`src/rtl/seg_link_pkg.sv`:
```
// ============================================================================
// seg_link_pkg: shared widths, segment patterns and FSM states of the display link.
// Revision 1.0
// ============================================================================
`default_nettype none

package seg_link_pkg;

   localparam int DISP_W  = 2;
   localparam int SEG_W   = 3;
   localparam int TUPLE_W = DISP_W + SEG_W + 1;

   localparam logic [DISP_W-1:0] DISP_LAST = 2'd3;
   localparam logic [SEG_W-1:0]  SEG_LAST  = 3'd6;

   // Active-low patterns, bit0 = a ... bit6 = g
   localparam logic [6:0] SEG_BLANK = 7'h7F;
   localparam logic [6:0] SEG_DIG0  = 7'h40;
   localparam logic [6:0] SEG_DIG1  = 7'h79;
   localparam logic [6:0] SEG_DIG2  = 7'h24;
   localparam logic [6:0] SEG_DIG3  = 7'h30;
   localparam logic [6:0] SEG_DIG4  = 7'h19;
   localparam logic [6:0] SEG_DIG5  = 7'h12;
   localparam logic [6:0] SEG_DIG6  = 7'h02;
   localparam logic [6:0] SEG_DIG7  = 7'h78;
   localparam logic [6:0] SEG_DIG8  = 7'h00;
   localparam logic [6:0] SEG_DIG9  = 7'h10;

   typedef enum logic [1:0] {
      HUNT    = 2'd0,
      COLLECT = 2'd1,
      DONE    = 2'd2
   } rx_state_t;

endpackage

`default_nettype wire

```
`src/rtl/seg_pattern_decode.sv`:
```
// ============================================================================
// seg_pattern_decode: active-low 7-segment pattern to BCD digit, flags unknown patterns.
// Revision 1.0
// ============================================================================
`default_nettype none

module seg_pattern_decode
   import seg_link_pkg::*;
(
   input  logic [6:0] pattern,
   output logic [3:0] digit,
   output logic       invalid
);

   always_comb begin
      digit   = 4'hF;
      invalid = 1'b0;
      case (pattern)
         SEG_DIG0:  digit = 4'd0;
         SEG_DIG1:  digit = 4'd1;
         SEG_DIG2:  digit = 4'd2;
         SEG_DIG3:  digit = 4'd3;
         SEG_DIG4:  digit = 4'd4;
         SEG_DIG5:  digit = 4'd5;
         SEG_DIG6:  digit = 4'd6;
         SEG_DIG7:  digit = 4'd7;
         SEG_DIG8:  digit = 4'd8;
         SEG_DIG9:  digit = 4'd9;
         SEG_BLANK: digit = 4'hF;
         default:   invalid = 1'b1;
      endcase
   end

endmodule

`default_nettype wire

```
`src/rtl/seg_stream_rx.sv`:
```
// ============================================================================
// seg_stream_rx: synchronize/filter the 6-wire display link, rebuild and decode 4 digits.
// Optional frame watchdog: FRAME_TIMEOUT_EN.  Revision 1.0
// ============================================================================
`default_nettype none

module seg_stream_rx
   import seg_link_pkg::*;
#(
   parameter int STABLE_CYCLES  = 16,
   parameter int SYNC_STAGES    = 2,
   parameter int TIMEOUT_CYCLES = 65535
) (
   input  logic              i_CLK,
   input  logic              i_RST,
   input  logic [DISP_W-1:0] i_disp_sel,
   input  logic [SEG_W-1:0]  i_seg_sel,
   input  logic              i_seg_bit,
   output logic [3:0]        o_Q0,
   output logic [3:0]        o_Q1,
   output logic [3:0]        o_Q2,
   output logic [3:0]        o_Q3,
   output logic              o_valid,
   output logic              o_err
);

   localparam logic [7:0] STABLE_LAST = 8'(STABLE_CYCLES - 1);

   generate
      if (STABLE_CYCLES < 2 || STABLE_CYCLES > 255 || SYNC_STAGES < 2 || TIMEOUT_CYCLES < 1)
      begin : g_param_check
         $error("seg_stream_rx: parameter out of range");
      end
   endgenerate

   logic [TUPLE_W-1:0]             link_tuple;
   logic [SYNC_STAGES*TUPLE_W-1:0] sync_sr;
   logic [SYNC_STAGES-1:0]         sync_vld;
   logic [TUPLE_W-1:0]             sync_tuple;
   logic [TUPLE_W-1:0]             prev_tuple;
   logic                           prev_vld;
   logic                           same;
   logic [7:0]                     stab_cnt;
   logic                           acc;
   logic [TUPLE_W-1:0]             acc_tuple;

   assign link_tuple = {i_disp_sel, i_seg_sel, i_seg_bit};
   assign sync_tuple = sync_sr[SYNC_STAGES*TUPLE_W-1 -: TUPLE_W];
   assign same       = prev_vld && (sync_tuple == prev_tuple);

   // sync_vld keeps reset-time flop contents from ever looking like a stable tuple
   always_ff @(posedge i_CLK) begin
      if (i_RST) begin
         sync_sr  <= '0;
         sync_vld <= '0;
      end else begin
         sync_sr  <= {sync_sr[(SYNC_STAGES-1)*TUPLE_W-1:0], link_tuple};
         sync_vld <= {sync_vld[SYNC_STAGES-2:0], 1'b1};
      end
   end

   always_ff @(posedge i_CLK) begin
      if (i_RST) begin
         prev_tuple <= '0;
         prev_vld   <= 1'b0;
         stab_cnt   <= '0;
         acc        <= 1'b0;
         acc_tuple  <= '0;
      end else begin
         prev_tuple <= sync_tuple;
         prev_vld   <= sync_vld[SYNC_STAGES-1];
         acc_tuple  <= prev_tuple;
         acc        <= 1'b0;
         if (!same) begin
            stab_cnt <= '0;
         end else if (stab_cnt != STABLE_LAST) begin
            stab_cnt <= stab_cnt + 8'd1;
            acc      <= (stab_cnt == STABLE_LAST - 8'd1);
         end
      end
   end

   logic [DISP_W-1:0] acc_disp;
   logic [SEG_W-1:0]  acc_seg;
   logic              acc_bit;
   logic              acc_is_start;

   assign {acc_disp, acc_seg, acc_bit} = acc_tuple;
   assign acc_is_start = (acc_disp == '0) && (acc_seg == '0);

   rx_state_t         state, state_nx;
   logic [DISP_W-1:0] exp_disp, exp_disp_nx;
   logic [SEG_W-1:0]  exp_seg, exp_seg_nx;
   logic [3:0][6:0]   shadow;
   logic              shadow_we;
   logic              seq_err;
   logic              load_out;
   logic              clear_out;
   logic              timeout;

`ifdef FRAME_TIMEOUT_EN
   logic [31:0] to_cnt;

   always_ff @(posedge i_CLK) begin
      if (i_RST || acc || state != COLLECT) begin
         to_cnt <= '0;
      end else if (!timeout) begin
         to_cnt <= to_cnt + 32'd1;
      end
   end

   assign timeout = (state == COLLECT) && (to_cnt >= 32'(TIMEOUT_CYCLES));
`else
   assign timeout = 1'b0;
`endif

   always_ff @(posedge i_CLK) begin
      if (i_RST) begin
         state    <= HUNT;
         exp_disp <= '0;
         exp_seg  <= '0;
         shadow   <= {4{SEG_BLANK}};
      end else begin
         state    <= state_nx;
         exp_disp <= exp_disp_nx;
         exp_seg  <= exp_seg_nx;
         if (shadow_we) begin
            shadow[acc_disp][acc_seg] <= acc_bit;
         end
      end
   end

   always_comb begin
      state_nx    = state;
      exp_disp_nx = exp_disp;
      exp_seg_nx  = exp_seg;
      shadow_we   = 1'b0;
      seq_err     = 1'b0;
      load_out    = 1'b0;
      clear_out   = 1'b0;
      case (state)
         HUNT: begin
            if (acc && acc_is_start) begin
               shadow_we   = 1'b1;
               exp_disp_nx = '0;
               exp_seg_nx  = 3'd1;
               state_nx    = COLLECT;
            end
         end
         COLLECT: begin
            if (acc) begin
               if (acc_disp == exp_disp && acc_seg == exp_seg) begin
                  shadow_we = 1'b1;
                  if (acc_seg == SEG_LAST) begin
                     exp_seg_nx  = '0;
                     exp_disp_nx = exp_disp + 2'd1;
                     if (acc_disp == DISP_LAST) begin
                        state_nx = DONE;
                     end
                  end else begin
                     exp_seg_nx = exp_seg + 3'd1;
                  end
               end else begin
                  // A misplaced (0,0) is the start of the next frame, not just noise
                  seq_err = 1'b1;
                  if (acc_is_start) begin
                     shadow_we   = 1'b1;
                     exp_disp_nx = '0;
                     exp_seg_nx  = 3'd1;
                  end else begin
                     state_nx = HUNT;
                  end
               end
            end else if (timeout) begin
               seq_err   = 1'b1;
               clear_out = 1'b1;
               state_nx  = HUNT;
            end
         end
         DONE: begin
            load_out = 1'b1;
            state_nx = HUNT;
         end
         default: state_nx = HUNT;
      endcase
   end

   logic [3:0][3:0] dec_digit;
   logic [3:0]      dec_invalid;

   genvar gi;
   generate
      for (gi = 0; gi < 4; gi++) begin : g_dec
         seg_pattern_decode u_dec (
            .pattern (shadow[gi]),
            .digit   (dec_digit[gi]),
            .invalid (dec_invalid[gi])
         );
      end
   endgenerate

   always_ff @(posedge i_CLK) begin
      if (i_RST) begin
         o_Q0    <= 4'hF;
         o_Q1    <= 4'hF;
         o_Q2    <= 4'hF;
         o_Q3    <= 4'hF;
         o_valid <= 1'b0;
         o_err   <= 1'b0;
      end else begin
         o_valid <= 1'b0;
         if (seq_err) begin
            o_err <= 1'b1;
         end
         if (load_out) begin
            o_Q0    <= dec_digit[0];
            o_Q1    <= dec_digit[1];
            o_Q2    <= dec_digit[2];
            o_Q3    <= dec_digit[3];
            o_valid <= 1'b1;
            if (|dec_invalid) begin
               o_err <= 1'b1;
            end
         end
         if (clear_out) begin
            o_Q0 <= 4'hF;
            o_Q1 <= 4'hF;
            o_Q2 <= 4'hF;
            o_Q3 <= 4'hF;
         end
      end
   end

endmodule

`default_nettype wire
```
`config.mk`:
```
export PLATFORM = asap7
export DESIGN_NAME = seg_stream_rx
export DESIGN_NICKNAME = d
export VERILOG_FILES = /design/src/rtl/seg_link_pkg.sv /design/src/rtl/seg_pattern_decode.sv /design/src/rtl/seg_stream_rx.sv
export SDC_FILE = /design/constraint.sdc
export NUM_CORES = 1
export LEC_CHECK = 0
export ABC_AREA = 1
export BUFFER_PORTS_ARGS = -buffer_cell BUFx3_ASAP7_75t_R
export CAP_MARGIN = 10
export CORE_ASPECT_RATIO = 0.7
export CORE_MARGIN = 3
export CORE_UTILIZATION = 50
export CORNER = TC
export CTS_CLUSTER_DIAMETER = 40
export DETAILED_ROUTE_END_ITERATION = 16
export PLACE_DENSITY_LB_ADDON = 0.2
export SYNTH_ARGS = -nofsm -noshare
export SYNTH_HDL_FRONTEND = slang
export SYNTH_SLANG_ARGS = --single-unit
```
`constraint.sdc`:
```
# times in ps, capacitances in fF
create_clock -name i_CLK -period 660 [get_ports i_CLK]
set_input_delay 165 -clock i_CLK [delete_from_list [all_inputs] [get_ports i_CLK]]
set_output_delay 165 -clock i_CLK [all_outputs]
set_load 2 [all_outputs]
```
==> results of run 1 <==
-- registers in the layout, indices dropped and copies added, names as in the netlist, 6 cells and up --
name,cells
acc_tuple,6
prev_tuple,6
shadow,28
stab_cnt,8
sync_sr,12
-- routing by layer --
| metal | routed length (µm) | vias to the layer above | share of wire |
|---|---|---|---|
| M2 | 632 | 2725 | 0.47 |
| M6 | 0 | 0 | 0 |
| M7 | 0 | - | 0 |
| M4 | 100 | 24 | 0.074 |
| M1 | - | 2115 | - |
| M5 | 19 | 0 | 0.014 |
| M3 | 590 | 179 | 0.44 |
-- path summary, 6_finish.rpt --
path                                 from                     end  slack, ps  depth (start not counted)
hold / removal     sync_vld[1]$_SDFF_PP0_     prev_vld$_SDFF_PP0_         43                          1
setup reg to reg  acc_tuple[4]$_SDFF_PP0_  shadow[8]$_SDFFE_PP1P_        231                          8
hold reg to reg    sync_vld[1]$_SDFF_PP0_     prev_vld$_SDFF_PP0_         43                          1
setup / recovery  acc_tuple[4]$_SDFF_PP0_  shadow[8]$_SDFFE_PP1P_        231                          8
-- cell type report --
class / instances / area (µm²) / share of cell area
clock buffers: 9 / 0.919 / 0.0105
inverters: 95 / 4.29 / 0.0489
clock inverters: 7 / 1.47 / 0.0168
well taps: 78 / 2.27 / 0.0259
repair buffers: 26 / 2.27 / 0.0259
flip-flops and latches: 89 / 26.0 / 0.296
multi-input cells: 453 / 50.5 / 0.576
-- layout by cell type, fill, tap and decap left out --
cell          instances
AND2x2               26
AND2x4                2
AND2x6                2
AND3x1               26
AND4x1                4
AO21x1               16
AO32x1                1
AOI21x1              43
BUFx3                26
BUFx4                 9
CKINVDCx5p33          2
CKINVDCx6p67          1
DFFHQNx1             89
INVx1                90
INVx2                 3
INVx3                 1
INVx5                 2
INVx6                 2
INVx8                 1
NAND2x1              88
NAND2x2              28
NAND3x1              61
NAND3x2               1
NOR2x1               76
NOR2x2                2
NOR3x1               11
OA211x2               3
OA21x2               14
OAI21x1              14
OR2x6                 1
OR3x1                15
OR4x1                 3
XNOR2x1               1
XNOR2x2               6
XOR2x2                9
-- cell usage after synthesis, types with 15 or more instances --
master | count | area, µm²
AND3x1 | 26 | 2.27
NAND2x1 | 88 | 7.70
DFFHQNx1 | 89 | 26.0
INVx1 | 90 | 3.94
NOR2x1 | 76 | 6.65
NAND2x2 | 28 | 4.08
AO21x1 | 16 | 1.40
NAND3x1 | 61 | 9.78
AOI21x1 | 43 | 5.02
AND2x2 | 26 | 2.27
OR3x1 | 15 | 1.31
-- kinds of logic after synthesis --
group	after synthesis
AOI/OAI and AO/OA	91
and+or+nand+nor	346
DFF	89
buffers and inverters	126
xor gates and xnor gates	16
-- critical path, delay by kind of cell (launching register included) --
kind            cells  cell delay, ps
simple gates        6             278
flops               1              85
buf+inv             1              11
compound gates      1              20
-- power breakdown --
group | internal (mW) | switching [mW] | total, mW
registers | 0.159 | 0.00133 | 0.161
logic | 0.00389 | 0.00727 | 0.0112
clock network | 0.0331 | 0.0666 | 0.0997
-- stage by stage --
step	util	worst slack [ps]	instance area, µm²
floorplan	-	334	84.4
global placement	0.522	176	85.3
detailed placement	0.522	172	85.3
CTS	0.537	242	87.7
global route	0.537	219	87.7
finish	0.537	231	87.7
==> results.md, run 1 <==
- Status: finished clean
- Number of port buffers: 25
- Share of layout cells above drive strength 1: 0.208
- GRT Total Usage: 0.0461
- PD cells: between 3000 and 4000 nW/µm²
- Initial Util: 0.517
- Simple-gate share of the synthesized area: 0.450
- Post-synthesis xor/xnor area fraction: 0.0306
- Clk sinks: just under 90
- Detailed placement HPWL: between 1000 and 1500 µm
- Worst-path cell chain: AND2x6 > INVx5 > OAI21x1 > NAND3x1 > NOR2x2 > AND2x2 > NAND3x1 > NAND2x2
- Clock Latency Late Sink: between 60 and 70 ps
- # rows: 39
- #FFs+latches synth: 89
- Rel. slew slack: 0.212
- Complex-gate fraction of the synthesized area: 0.118
- Slew Limit Fails: 0
- Synth warn: 1
- Average cell area after synthesis: 0.126 µm²
- Fmax: 2330 MHz
- Adder-Cell Fraction of Synth Area: 0
- GRT M2 Usage: 0.116
- First-iteration detailed-routing DRC count: 104
- Inserted Clock Buffers: 9
- # placed instances: approximately 740
- GRT M4 Usage: 0.0179
- Area of the die: between 300 and 400 µm²
- Total core area: around 160 µm²
- CTS tree: done
- Area of the mapped netlist: 84.4 µm²
- Tot Pwr: approximately 270 µW
- H-Tree Depth: 3
- Die Width: between 20 and 25 µm
- Critical Path Most Common Cell: NAND3x1
- Vias in the first global route: 4,629
- Antenna violation net count after detailed routing: 0
- Cells after Synth: around 670
- First-pass GRT wire length: 2230 µm
- Asr flop ratio synth: 0
- Unrepaired setup endpoints after global routing: no
- TNS Setup: 0 ps
- Crit path capture type: register
- Gates resized, CTS repair: 0
- Time the worst path needs with I/O delays and setup: ~430 ps
- Slew at the pin with the worst max-slew slack: about 250 ps
- Critical Path RT: about 700 ps
- Final net count: 682
- Synth-to-layout area growth: 3.89%
- CP max-delay cell: NOR2x2
- Antenna Diode Count: 0
- Startpoint Class: register
- CTS Root Cell: BUFx4
- Synth Flop Type: DFFHQNx1
- Crit-path max FO: 38
- Fin crit share: 0.649
- Max cap viols: 0
- WHS: between 40 and 50 ps
- Clk buf depth: 2
- Largest family of logic cells by synthesized area: simple AND/OR/NAND/NOR gates
- Worst VDD drop: approximately 0.0014 V
- Final Non-Filler Cells: about 760
- Hold crit path type: register to register
- Die height: ~17 µm
- GRT busiest layer: M2
- Final hold vios: 0
- Post-CTS Setup Inserts: 0
- DRC: 0
- Drt pass-1 iters: 3
- Ports: 26
- Mapped Nets: slightly below 700
- Fin Clk Skew: between 4 and 5 ps
- Final setup viols: 0
- Synth cell types: 34
- M3 Resource Use GR: 0.0813
- Overflow after GRT: 0
- Clock transition at path regs: 32 ps
- Cts hold-fix bufs: 0
- Drt via density: about 6.7
- WP data arrival: 482 ps
- Routed wire per std cell: between 1.5 and 2 µm
- Vias: about 5,000
- Largest net degree at the start of global routing: 39
- GPL Wtd Cong: approximately 0.56
- Setup CP Type: register to register
- Routed WL: about 1300 µm
- Fillers: approximately 860
- Sequential area share after synthesis: 0.308
- Leak: about 81 nW
- CP max stage delay: about 100 ps
Note: power is estimated with default switching activity, not from simulation.
==> run 2: changes to the inputs <==
--- a/config.mk
+++ b/config.mk
@@ -5,7 +5,7 @@
 export SDC_FILE = /design/constraint.sdc
 export NUM_CORES = 1
 export LEC_CHECK = 0
-export ABC_AREA = 1
+export ABC_AREA = 0
 export BUFFER_PORTS_ARGS = -buffer_cell BUFx3_ASAP7_75t_R
 export CAP_MARGIN = 10
 export CORE_ASPECT_RATIO = 0.7
==> constraint.sdc (replaced) <==
# times in ps, capacitances in fF
create_clock -name i_CLK -period 390 [get_ports i_CLK]
set_input_delay 97.5 -clock i_CLK [delete_from_list [all_inputs] [get_ports i_CLK]]
set_output_delay 97.5 -clock i_CLK [all_outputs]
set_load 2 [all_outputs]
==> results.md, run 2 <==
- First-pass GRT wire length: just under 2000 µm
- Final Non-Filler Cells: between 600 and 700
- Initial Util: 0.527
- Number of port buffers: 25
- Final net count: between 500 and 600
- Average cell area after synthesis: 0.122 µm²
- Clock Latency Late Sink: 68 ps
- CP max stage delay: about 72 ps
- Post-CTS Setup Inserts: 0
- Final hold vios: 0
- Worst-path cell chain: INVx1 > AO221x1 > OR4x2 > AO21x1 > BUFx3 > NOR2x1 > AO21x1 > AO21x1
- Overflow after GRT: 0
- Cts hold-fix bufs: 0
- Fillers: around 670
- Post-synth top area cell: DFFHQNx1
- # rows: 34
- Critical Path Most Common Cell: AO21x1
- CP max-delay cell: DFFHQNx1
- H-Tree Depth: 3
- Critical Path RT: 445 ps
- Worst VDD drop: around 0.0022 V
- R2R cell count: 8
- Area of the die: between 300 and 400 µm²
- CTS tree: done
- Inserted Clock Buffers: 9
- Hold crit path type: input pin to register
- Total core area: between 100 and 150 µm²
- Asr flop ratio synth: 0
- Time the worst path needs with I/O delays and setup: about 370 ps
- Synth-to-layout area growth: 8.65%
- Max cap viols: 0
- Slew at the pin with the worst max-slew slack: 188 ps
- GRT Total Usage: 0.0474
- R2R setup slack: between 15 and 20 ps
- Status: finished clean
- Antenna violation net count after detailed routing: 0
- Commonest cells in the netlist: DFFHQNx1, INVx1, AO21x1
- Cells after Synth: 542
- Worst setup path startpoint: acc_tuple[5]$_SDFF_PP0_
- First-iteration detailed-routing DRC count: 107
- Sequential area share after synthesis: 0.391
- Top post-synthesis cells by area: DFFHQNx1, AO21x1, INVx1
- Post-Route Utilization: 0.573
- Rel. slew slack: 0.412
- # placed instances: between 600 and 700
- Vias: ~4,700
- Clk buf depth: 2
- Setup CP Type: register to register
- Crit-path max FO: 11
- Slew Limit Fails: 0
- GRT M2 Usage: 0.121
- CTS Root Cell: BUFx4
- DRC: 0
- Worst Hold End: sync_sr[3]$_SDFF_PP0_
- Share of layout cells above drive strength 1: 0.212
- Clock transition at path regs: about 33 ps
- Top Registers: shadow (28), sync_sr (12), stab_cnt (8)
- Gates resized, CTS repair: 0
- M3 Resource Use GR: 0.0842
- GPL Wtd Cong: ~0.57
- Drt via density: ~7.4
- Synth warn: 1
- Final setup viols: 0
- Antenna Diode Count: 0
- Ports: 26
- Commonest cells after routing, fill and taps aside: DFFHQNx1, INVx1, AO21x1
- Die height: about 16 µm
- Startpoint Class: register
- #FFs+latches synth: around 90
- Die Width: just under 20 µm
- Synth top area share: 0.391
- Synth cell types: 32
- HP Start: i_seg_sel[2]
- PD cells: roughly 6400 nW/µm²
- Most instantiated library cell after synthesis: DFFHQNx1
- Max FFs per register: 28
- Leak: 69.8 nW
- Area of the mapped netlist: around 66 µm²
- GRT busiest layer: M2
- Unrepaired setup endpoints after global routing: no
- Clk sinks: around 90
- Synth Flop Type: DFFHQNx1
- Crit path capture type: register
- Worst flop-to-flop path startpoint: acc_tuple[5]$_SDFF_PP0_
- GRT M4 Usage: 0.0171
- Detailed placement HPWL: just over 900 µm
- Fmax: around 2700 MHz
- Routed WL: 1250 µm
- Fin Clk Skew: roughly 6.6 ps
- Routed wire per std cell: just under 2 µm
- TNS Setup: 0 ps
- WP data arrival: 428 ps
- R2r endpoint: shadow[26]$_SDFFE_PP1P_
- Vias in the first global route: a little over 4,000
- Drt pass-1 iters: 4
- Largest register by flop count: shadow
- Fin crit share: 0.958
- Mapped Nets: 550
- Largest net degree at the start of global routing: 60
- Hold Path Stages: 2
- Commonest non-fill, non-tap cell in the layout: DFFHQNx1
[run 2: metal layers]
layer  share of wire  wire length (µm)
M6                 0                 0
M2              0.45               564
M4              0.10               127
M7                 0                 0
M3              0.43               541
M5             0.011                14
[run 2: worst max-delay path: cells and delay by family (launching register included)]
family                 cells  cell delay [ps]
AO/OA/AOI/OAI              4              128
flip-flops                 1               72
AND/OR/NAND/NOR            2               98
buffers and inverters      2               59
[run 2: power by group]
part | internal, mW | switching, mW
clock | 0.0584 | 0.117
sequential | 0.270 | 0.00197
combinational | 0.00611 | 0.00929
total | 0.334 | 0.128
[run 2: stage by stage]
step	power (mW)	setup WS [ps]	hold WS, ps	area [µm²]
finish	0.462	16.2	41.1	72.1
global route	0.473	2.87	36.4	72.1
CTS	0.464	18.9	39.4	72.1
detailed placement	0.299	21.9	46.4	69.5
global placement	0.299	27.9	45.4	69.5
floorplan	0.296	34.6	45.1	66.4
[run 2: worst max-delay path by stage]
stage                              end  slack, ps  cells after the start
2_1_floorplan   shadow[9]$_SDFFE_PP1P_         35                      8
3_3_place_gp   shadow[26]$_SDFFE_PP1P_         28                      8
3_5_place_dp   shadow[26]$_SDFFE_PP1P_         22                      8
4_1_cts        shadow[26]$_SDFFE_PP1P_         19                      8
5_1_grt        shadow[26]$_SDFFE_PP1P_          3                      8
6_report       shadow[26]$_SDFFE_PP1P_         16                      8
[run 2: cell type report]
| class | instances | area, µm² | share of cell area |
|---|---|---|---|
| multi-input cells | 350 | 35.0 | 0.486 |
| flip-flops and latches | 89 | 26.0 | 0.360 |
| inverters | 75 | 3.28 | 0.0455 |
| repair buffers | 37 | 3.24 | 0.0449 |
| well taps | 68 | 1.98 | 0.0275 |
| clock inverters | 7 | 1.72 | 0.0239 |
| clock buffers | 9 | 0.919 | 0.0127 |
[run 2: cells by family (layout without fill, tap and decap cells)]
group,Yosys count,count (layout),synth area share
buffers and inverters,103,128,0.0813
DFF,89,89,0.391
and+or+nand+nor,204,204,0.293
xor gates and xnor gates,13,13,0.0314
AOI/OAI and AO/OA,133,133,0.203
